===== src/rtl/accu_avg_buf.sv =====
// accu_avg_buf: turns 10-bit group sums into rounded 8-bit averages.
// The averages are held in a small FIFO and handed to the consumer on a
// valid/ready handshake. Sums that arrive while the FIFO is full, with no
// pop in the same cycle, are discarded and counted, so the upstream
// accumulator never sees back-pressure.
module accu_avg_buf #(
  parameter int DEPTH  = 4,   // FIFO entries, power of two in 2..16
  parameter int DROP_W = 8    // width of the saturating drop counter
) (
  input  logic                     clk,
  input  logic                     rst_n,
  input  logic [9:0]               data_in,
  input  logic                     valid_in,
  input  logic                     ready_in,
  output logic                     valid_out,
  output logic [7:0]               data_out,
  output logic [$clog2(DEPTH):0]   level,
  output logic                     full,
  output logic                     empty,
  output logic [DROP_W-1:0]        drop_cnt
);

  localparam int AW = $clog2(DEPTH);
  localparam int LW = AW + 1;
  localparam logic [LW-1:0]     LEVEL_FULL = LW'(DEPTH);
  localparam logic [DROP_W-1:0] DROP_MAX   = '1;

  // Rounding and conversion path
  logic [10:0] rnd_sum;
  logic [10:0] rnd_shift;
  logic [7:0]  avg;

  // FIFO state
  logic [7:0]        mem [DEPTH];
  logic [AW-1:0]     wr_ptr_reg;
  logic [AW-1:0]     rd_ptr_reg;
  logic [LW-1:0]     level_reg;
  logic [LW-1:0]     level_next;
  logic [DROP_W-1:0] drop_cnt_reg;

  // Handshake decode
  logic push;
  logic pop;
  logic drop;

  // Round to nearest (add half of the divisor, then divide by 4). Legal sums
  // stay within 255; the out-of-range codes 1022/1023 overflow the 8-bit
  // result and are clamped to 255.
  always_comb begin
    rnd_sum   = {1'b0, data_in} + 11'd2;
    rnd_shift = rnd_sum >> 2;
    avg       = (rnd_shift > 11'd255) ? 8'hFF : rnd_shift[7:0];
  end

  // Status flags come only from the registered occupancy, so there is no
  // combinational path from valid_in/ready_in to full/empty/level.
  assign full      = (level_reg == LEVEL_FULL);
  assign empty     = (level_reg == '0);
  assign level     = level_reg;
  assign valid_out = !empty;
  assign data_out  = valid_out ? mem[rd_ptr_reg] : 8'h00;
  assign drop_cnt  = drop_cnt_reg;

  // A pop frees the head slot in the same cycle, so a full FIFO that is
  // being read still accepts the incoming sum instead of dropping it.
  assign pop  = valid_out && ready_in;
  assign push = valid_in && (!full || pop);
  assign drop = valid_in && full && !pop;

  // Occupancy update: simultaneous push and pop leaves the level unchanged.
  always_comb begin
    level_next = level_reg;
    case ({push, pop})
      2'b10:   level_next = level_reg + LW'(1);
      2'b01:   level_next = level_reg - LW'(1);
      default: level_next = level_reg;
    endcase
  end

  // Storage write; the array carries no reset since the pointers and level
  // already mark every entry as invalid after reset.
  always_ff @(posedge clk) begin
    if (push) begin
      mem[wr_ptr_reg] <= avg;
    end
  end

  // Pointers wrap naturally modulo DEPTH because DEPTH is a power of two.
  always_ff @(posedge clk or negedge rst_n) begin
    if (!rst_n) begin
      wr_ptr_reg <= '0;
      rd_ptr_reg <= '0;
      level_reg  <= '0;
    end else begin
      if (push) begin
        wr_ptr_reg <= wr_ptr_reg + AW'(1);
      end
      if (pop) begin
        rd_ptr_reg <= rd_ptr_reg + AW'(1);
      end
      level_reg <= level_next;
    end
  end

  // Count discarded sums, holding at the maximum instead of wrapping.
  always_ff @(posedge clk or negedge rst_n) begin
    if (!rst_n) begin
      drop_cnt_reg <= '0;
    end else if (drop && (drop_cnt_reg != DROP_MAX)) begin
      drop_cnt_reg <= drop_cnt_reg + DROP_W'(1);
    end
  end

endmodule

===== config.mk =====
export PLATFORM = asap7
export DESIGN_NAME = accu_avg_buf
export DESIGN_NICKNAME = d
export VERILOG_FILES = /design/src/rtl/accu_avg_buf.sv
export SDC_FILE = /design/constraint.sdc
export NUM_CORES = 1
export LEC_CHECK = 0
export CORE_ASPECT_RATIO = 0.7
export CORE_MARGIN = 1.2
export CORE_UTILIZATION = 30
export CORNER = WC
export CTS_BUF_LIST = BUFx4_ASAP7_75t_R BUFx8_ASAP7_75t_R BUFx16f_ASAP7_75t_R
export DETAILED_ROUTE_END_ITERATION = 7
export DONT_BUFFER_PORTS = 1
export GPL_TIMING_DRIVEN = 0
export PLACE_DENSITY = 0.54
export RECOVER_POWER = 100
export SYNTH_ARGS = -nofsm -noshare
export SYNTH_HDL_FRONTEND = slang
export SYNTH_SLANG_ARGS = --single-unit

===== constraint.sdc =====
# times in ps, capacitances in fF
create_clock -name clk -period 380 [get_ports clk]
set_clock_uncertainty 20 [all_clocks]
set_input_delay 0 -clock clk [delete_from_list [all_inputs] [get_ports clk]]
set_output_delay 0 -clock clk [all_outputs]
set_load 3 [all_outputs]

==> metrics.md, run 1 <==
| Metric | Value |
|---|---|
| Status | finished, violations left |
| Failing checks | negative setup slack |
| Synth Cell Area | around 37 sq um |
| Pwr dens | 15200 nW/um^2 |
| Routed Antenna Nets | 0 |
| Row count | 34 |
| WS Path Type | reg2reg |
| Share of cells above drive strength 1 | a little under half |
| RSZ-0062 raised after global routing | yes |
| CTS tree | done |
| CTS max path bufs | 2 |
| Synthesis Warnings | 1 |
| Ant diodes | 0 |
| Ys async rst share | 31.9% |
| Syn-to-layout area delta | 24.2% |
| Max reg flops | 32 |
| Arr. time, crit path | 442 ps |
| Worst Path Required | 423 ps |
| Initial DRT Pass Iterations | 4 |
| Die Y | around 12 um |
| Clk pwr share | 12.4% |
| Cell count after synthesis | 292 |
| Post-synth top area share | about 25% |
| Final setup margin | -19.1 ps |
| Hold Fails Final Rpt | 0 |
| CTS buffer count | 5 |
| Max frequency | between 2000 and 3000 MHz |
| Core region area | about 120 sq um |
| Routability cong. | 0.537 |
| Drt drc | 0 |
| Compound-gate portion of the synthesized area | about a quarter |
| Via/cell ratio | 6.19 |
| Leak Pwr | 495 nW |
| Post-synthesis simple-gate area fraction | roughly a fifth |
| GRT Total Usage | 4.92% |
| Final Cycle Share | 105% |
| Sequential area share after synthesis | 40.2% |
| Fin util | 38.1% |
| Max Cap Viol | 0 |
| DRT iter0 DRCs | 79 |
| # H-tree levels | 2 |
| Final Critical Period | around 400 ps |
| Post-Route WL | 741 um |
| Rel. slew slack | 64.1% |
| Crit end category | register |
| Fin area | around 46 sq um |
| Internal | 0.454 mW |
| Die Span X | 15.7 um |
| Slew Limit Fails | 0 |
| Total grt overflow | 0 |
| Syn_area_per_cell | 0.128 sq um |
| Hold Crit Class | in2reg |
| PortBufs | 0 |
| Layout net count | between 300 and 400 |
| Pin count of the biggest net entering global routing | 17 |
| Routed vias | 2700 |
| Adder-cell area share of the yosys netlist | 0% |
| IO Pins | 36 |
| Xor/xnor share of the synthesized area | 5.62% |
| Psw | 0.249 mW |
| Root buf cell | BUFx4 |
| DR WL/cell | approximately 1.7 um |
| Actual slew at the worst max-slew pin | roughly 110 ps |
| VDD IR max | around 3 mV |
| Fin Hold WS | 0.760 ps |
| Final std cells w/o fill | 436 |
| Die area | 185 sq um |
| First-pass GRT wire length | between 1000 and 1500 um |
| Initial core utilization | 30.6% |
| Post-place instance area | 40.1 sq um |
| Switching share of power | 35.3% |
| Sinks on Clock Net | 47 |
| Flop pwr share | 33.2% |
| Dominant cell type by area after synthesis | DFFHQNx1 |
| Worst setup SP type | register |
| Vias in the first global route | 2498 |
| Yosys cell types | 29 |
| Main synth FF type | DFFHQNx1 |
| Placed cells | 374 |
| Post-synth top cells | OA21x2, INVx1, NAND2x1 |
| Filler Cell Count | between 600 and 700 |
| Setup violations, final | 46 |
| Clock Latency Late Sink | 84 ps |
| Clock slew at reported path FFs | 44 ps |
| Most common cell in the netlist | OA21x2 |
| Hpwl dp | 519 um |
| Main area contributors after synthesis | DFFHQNx1, DFFASRHQNx1, OA21x2 |
| CP max FO | 8 |
| Main combinational cell family by area after synthesis | compound AO/OA/AOI/OAI gates |
| #FFs+latches synth | 47 |
| Logic gate share of total power | 54.4% |
[repair_timing]
| action | CTS | global route |
|---|---|---|
| cloned | 3 | 0 |
| endpoints found under the setup margin | 51 | 37 |
| gates resized for setup | 31 | 4 |
| endpoints found under the hold margin | 53 | 1 |
| hold buffers | 32 | 1 |
| setup buffers | 16 | 5 |
| pin swaps | 13 | 11 |
[worst max-delay path: stages, from the launching register on]
cell         delay [ps]
DFFASRHQNx1         104
BUFx6f               39
OR5x1                70
BUFx3                40
OR4x1                59
XNOR2x2              45
[power by group through the flow]
stage	Sequential [mW]	Clock (mW)	Combinational (mW)
4_1_cts	0.234	0.0883	0.380
2_1_floorplan	0.237	0	0.288
5_1_grt	0.237	0.0917	0.400
3_3_place_gp	0.242	0	0.316
3_5_place_dp	0.243	0	0.317
6_report	0.233	0.0871	0.383
[routing by layer]
layer | routed length [um] | global-route usage [%] | up-vias
M7 | 0 | 0 | -
M6 | 0 | 0 | 0
M5 | 22 | 1.42 | 0
M4 | 43 | 1.21 | 28
M3 | 344 | 9.80 | 109
M2 | 331 | 11.5 | 1457
M1 | - | - | 1106
[final timing paths]
check	start	end	slack (ps)	cells past startpoint
min	data_in[9]	mem[3][6]$_DFFE_PP_	0.8	5
min reg2reg	drop_cnt[7]$_DFFE_PN0P_	drop_cnt[7]$_DFFE_PN0P_	66	1
max reg2reg	level[2]$_DFFE_PN0P_	drop_cnt[4]$_DFFE_PN0P_	-19	5
max	level[2]$_DFFE_PN0P_	drop_cnt[4]$_DFFE_PN0P_	-19	5
max in group asynchronous	rst_n	rd_ptr_reg[1]$_DFFE_PN0P_	291	6
min in group asynchronous	rst_n	level[2]$_DFFE_PN0P_	13	6
[through the flow]
step | worst slack, ps | setup TNS, ps | total power [mW]
floorplan | -31.9 | -524 | 0.525
global placement | -68.3 | -1701 | 0.558
detailed placement | -70.8 | -1758 | 0.559
CTS | -27.4 | -584 | 0.702
global route | -33.0 | -1197 | 0.729
finish | -19.1 | -562 | 0.704
[area by class of cell]
type	instances	area, sq um	share of cell area, %
multi-input combinational	185	19.2	41.4
sequential	47	15.0	32.3
timing repair buffer	57	4.59	9.89
inverter	44	2.04	4.40
tap	68	1.98	4.27
buffer	12	1.69	3.64
clock buffer	7	1.15	2.48
tie	15	0.656	1.41
clock inverter	1	0.0729	0.157
[logic make-up after synthesis]
kind of cell    count (synthesis)
flops                          47
other cells                     1
compound gates                 92
simple gates                   80
buf+inv                        59
xor+xnor                       13
[layout by cell type (no fill, tap or decap), types with 8 or more instances in the layout]
master,n
XNOR2x2,8
BUFx3,9
INVx1,39
DFFASRHQNx1,15
DFFHQNx1,32
OA21x2,42
TIEHIx1,15
NAND2x1,39
AO21x1,25
BUFx2,49
OA211x2,18
Power figures use the tool's default switching activity.
==> run 2: changes to the inputs <==
Settings changed: PLACE_DENSITY 0.54 to unset.
==> metrics.md, run 2 (same netlist as run 1, synthesis figures left out) <==
| Metric | Value |
|---|---|
| Pwr dens | 14900 nW/um^2 |
| Actual slew at the worst max-slew pin | 113 ps |
| Hold Fails Final Rpt | 0 |
| Layout net count | ~380 |
| Clock slew at reported path FFs | 39 ps |
| Hold Path End | mem[1][6]$_DFFE_PP_ |
| Arr. time, crit path | 444 ps |
| Rel. slew slack | 64.7% |
| DR WL/cell | 1.80 um |
| Max incr delay on CP | 109 ps |
| # H-tree levels | 2 |
| Die area | 185 sq um |
| First-pass GRT wire length | 1240 um |
| Hold Path Depth | 5 |
| Pin count of the biggest net entering global routing | 17 |
| Hold Crit Class | in2reg |
| PortBufs | 0 |
| Fin area | 46.1 sq um |
| Routed vias | around 2800 |
| Worst path buffer plus inverter count | 2 |
| Final setup margin | -28.1 ps |
| WS Path Type | reg2reg |
| Sinks on Clock Net | 47 |
| DRT iter0 DRCs | 47 |
| Final Cycle Share | 107% |
| Max reg flops | 32 |
| Slowest-stage cell, CP | DFFASRHQNx1 |
| FF-to-FF path depth | 5 |
| Die Y | 11.7 um |
| R2r endpoint | drop_cnt[2]$_DFFE_PN0P_ |
| Ant diodes | 0 |
| Root buf cell | BUFx4 |
| Routed Antenna Nets | 0 |
| IO Pins | 36 |
| Initial core utilization | a little under a third |
| Die Span X | 15.7 um |
| Routability cong. | 0.549 |
| Initial DRT Pass Iterations | 3 |
| CTS max path bufs | 2 |
| Post-Route WL | 777 um |
| RSZ-0062 raised after global routing | yes |
| Max Cap Viol | 0 |
| Multi-input gate area | 19.4 sq um |
| Worst path cell trace | INVx2 > OR5x1 > BUFx3 > OR4x1 > XNOR2x2 |
| Final Critical Period | 408 ps |
| Post-place instance area | 40.1 sq um |
| Share of cells above drive strength 1 | 45.6% |
| Core region area | between 100 and 150 sq um |
| Row count | 34 |
| CTS buffer count | 5 |
| Setup_tns | -227 ps |
| CTS tree | done |
| Clock Latency Late Sink | 82 ps |
| Max frequency | 2450 MHz |
| Leading cell type in the layout, fill and taps excluded | OA21x2 |
| VDD IR max | 4.09 mV |
| Reg-to-reg startpoint | level[0]$_DFFE_PN0P_ |
| Crit end category | register |
| Filler Cell Count | about 580 |
| CP max FO | 8 |
| Failing checks | negative setup slack |
| Commonest non-fill, non-tap cells in the layout | OA21x2, BUFx2, INVx1 |
| Delay-heaviest family, CP | simple AND/OR/NAND/NOR gates |
| Fin Hold WS | 3.77 ps |
| Leak Pwr | 493 nW |
| Hold_sp | data_in[9] |
| Worst reg-to-reg setup slack | -28 ps |
| Slew Limit Fails | 0 |
| GRT Total Usage | 5.19% |
| Hpwl dp | around 540 um |
| Syn-to-layout area delta | 23.4% |
| Final std cells w/o fill | 432 |
| Status | finished, violations left |
| Fin util | 37.8% |
| Via/cell ratio | 6.53 |
| Worst setup SP type | register |
| Placed cells | 374 |
| Setup violations, final | 24 |
| Total grt overflow | 0 |
| Worst Path Required | approximately 420 ps |
| Register Area | 15.0 sq um |
| Drt drc | 0 |
| Vias in the first global route | 2568 |
==> run 2: worst min-delay path, cell delays in order <==
cell and delay [ps]:
INVx1 6, AND4x1 39, NOR2x1 17, BUFx2 33
OA21x2 37
==> run 2: what timing repair did <==
action / in CTS / in global routing
gates cloned: 2 / 1
setup endpoints to repair: 51 / 36
pin swaps: 11 / 10
hold endpoints to repair: 53 / 0
hold buffers: 31 / 0
setup buffers: 17 / 3
resized for setup: 26 / 22
==> run 2: routing by layer <==
layer	routed length [um]	up-vias	global-route usage, %
M1	-	1099	-
M2	342	1559	13.3
M3	350	135	9.51
M4	65	28	1.23
M5	19	0	1.22
M6	0	0	0
M7	0	-	0
==> run 2: worst max path at each step <==
stage                               from  slack [ps]  cells past startpoint                       to
floorplan           level[0]$_DFFE_PN0P_         -32                      5      mem[3][7]$_DFFE_PP_
global placement    level[0]$_DFFE_PN0P_         -74                      4      mem[3][6]$_DFFE_PP_
detailed placement  level[0]$_DFFE_PN0P_         -74                      4      mem[3][3]$_DFFE_PP_
CTS                 level[0]$_DFFE_PN0P_         -29                      5  drop_cnt[5]$_DFFE_PN0P_
global route        level[0]$_DFFE_PN0P_         -37                      5  drop_cnt[5]$_DFFE_PN0P_
finish              level[0]$_DFFE_PN0P_         -28                      5  drop_cnt[2]$_DFFE_PN0P_
==> run 2: cell type report <==
type	count	share of cell area, %
multi-input cells	185	42.0
flip-flops and latches	47	32.6
repair buffers	52	10.1
inverters	44	4.42
well taps	68	4.30
plain buffers	14	3.82
tie cells	15	1.42
clock buffers	5	1.11
clock inverters	2	0.284
==> run 2: through the flow <==
step | setup WS [ps] | power [mW]
after floorplan | -31.9 | 0.525
after global placement | -74.0 | 0.560
after detailed placement | -73.6 | 0.562
after CTS | -29.0 | 0.665
after global routing | -37.5 | 0.710
final | -28.1 | 0.685
==> run 2: power breakdown <==
group | internal (mW) | switching [mW]
clock network | 0.0202 | 0.0360
registers | 0.201 | 0.0353
logic | 0.211 | 0.181
==> run 3: changes to the inputs <==
Settings changed: CAP_MARGIN set to 20, CORE_UTILIZATION 30 to 35.
Clock period 380 ps to 360 ps, I/O delays scaled along.
==> metrics.md, run 3 (same netlist as run 1, synthesis figures left out) <==
| Metric | Value |
|---|---|
| Status | finished, violations left |
| Failing checks | negative setup slack |
| Crit end category | output pin |
| Clock slew at reported path FFs | 42 ps |
| IO Pins | 36 |
| Initial core utilization | 36.4% |
| GRT Total Usage | 5.79% |
| CTS max path bufs | 2 |
| Actual slew at the worst max-slew pin | 106 ps |
| Core region area | 103 sq um |
| Syn-to-layout area delta | 25.6% |
| Delay-heaviest family, CP | flip-flops |
| CP max FO | 6 |
| Sinks on Clock Net | 47 |
| Row count | 31 |
| Final Cycle Share | 110% |
| WS Path Type | reg2out |
| Initial DRT Pass Iterations | 3 |
| Routed vias | around 2700 |
| DRT iter0 DRCs | 44 |
| Worst path cell trace | BUFx3 > AND2x4 > NAND2x2 > BUFx6f > OA21x2 |
| Die Span X | around 15 um |
| CTS buffer count | 5 |
| Power after layout | 0.738 mW |
| Max Cap Viol | 0 |
| Die area | 163 sq um |
| Leak Pwr | 515 nW |
| Die Y | 11.0 um |
| Ant diodes | 0 |
| Slew Limit Fails | 0 |
| Routed Antenna Nets | 0 |
| Post-Route WL | 750 um |
| Pwr dens | 15700 nW/um^2 |
| Root buf cell | BUFx4 |
| Final Critical Period | 396 ps |
| Hpwl dp | 511 um |
| Vias in the first global route | 2593 |
| Hold Crit Class | in2reg |
| DR WL/cell | between 1.5 and 2 um |
| Max reg flops | 32 |
| Via/cell ratio | around 6.3 |
| DP Worst Slack | -89.2 ps |
| Layout net count | 385 |
| Worst setup SP type | register |
| Leading cell type in the layout, fill and taps excluded | BUFx2 |
| Share of cells above drive strength 1 | 46.8% |
| Routability cong. | 0.548 |
| Worst Path Required | ~340 ps |
| Setup violations, final | 51 |
| Total grt overflow | 0 |
| Drt drc | 0 |
| RSZ-0062 raised after global routing | yes |
| Arr. time, crit path | around 380 ps |
| # H-tree levels | 2 |
| Fin util | 45.7% |
| Commonest non-fill, non-tap cells in the layout | BUFx2, OA21x2, INVx1 |
| VDD IR max | 3.41 mV |
| Post-place instance area | 40.0 sq um |
| Hold Fails Final Rpt | 0 |
| Worst path buffer plus inverter count | 2 |
| Slowest-stage cell, CP | DFFASRHQNx1 |
| First-pass GRT wire length | 1220 um |
| PortBufs | 0 |
| CTS tree | done |
| Clock Latency Late Sink | 83 ps |
| Final setup margin | -36.1 ps |
| Fin area | 46.9 sq um |
| Pin count of the biggest net entering global routing | 16 |
| Max frequency | about 2500 MHz |
| Max incr delay on CP | roughly 110 ps |
| Filler Cell Count | 530 |
| Rel. slew slack | between 60 and 70% |
-- run 3: tightest hold or removal path, cell delays in order --
cell and delay (ps):
BUFx2 30, AND3x1 28, OA21x2 39, OA21x2 36
-- run 3: through the flow --
stage               hold slack [ps]  std cells  TNS (ps)
floorplan                     -48.2        306     -1004
global placement              -47.6        368     -2002
detailed placement            -47.6        368     -1997
CTS                            3.48        431      -811
global route                   4.12        434     -1710
finish                         4.75        434     -1173
-- run 3: layer usage --
layer  track usage [%]  routed length (um)  vias up  share of wire (%)
M1                   -                   -     1115                  -
M2                14.0                 316     1463                 42
M3                11.2                 355      118                 47
M4                1.47                  57       25                7.6
M5                1.51                  21        0                2.8
M6                   0                   0        0                  0
M7                   0                   0        -                  0
-- run 3: layout make-up --
cell class	count	area [sq um]	share of cell area, %
Buffer	15	2.14	4.57
Sequential cell	47	15.0	32.0
Inverter	44	2.07	4.41
Multi-Input combinational cell	185	19.4	41.3
Tie cell	15	0.656	1.40
Tap cell	62	1.81	3.85
Clock inverter	2	0.160	0.342
Clock buffer	6	0.831	1.77
Timing Repair Buffer	58	4.87	10.4
-- run 3: repair_timing --
item | 4_1_cts | 5_1_grt
setup buffers | 20 | 2
endpoints found under the hold margin | 53 | 0
hold buffers | 35 | 0
pin swaps | 10 | 6
resized for setup | 33 | 16
cloned | 2 | 2
endpoints found under the setup margin | 51 | 55
-- run 3: worst paths after layout --
kind                                          from                      end  slack, ps  cells past startpoint
max                           level[0]$_DFFE_PN0P_              data_out[2]        -36                      5
min                                     data_in[8]      mem[0][4]$_DFFE_PP_          5                      4
max reg2reg                   level[2]$_DFFE_PN0P_  drop_cnt[4]$_DFFE_PN0P_        -35                      5
min reg2reg                drop_cnt[7]$_DFFE_PN0P_  drop_cnt[7]$_DFFE_PN0P_         65                      1
max in group asynchronous                    rst_n  drop_cnt[6]$_DFFE_PN0P_        272                      6
min in group asynchronous                    rst_n     level[0]$_DFFE_PN0P_         11                      6
-- run 3: where the power goes --
| group | internal [mW] | total, mW | switching, mW |
|---|---|---|---|
| clock network | 0.0364 | 0.0780 | 0.0416 |
| registers | 0.212 | 0.247 | 0.0356 |
| logic | 0.223 | 0.413 | 0.190 |
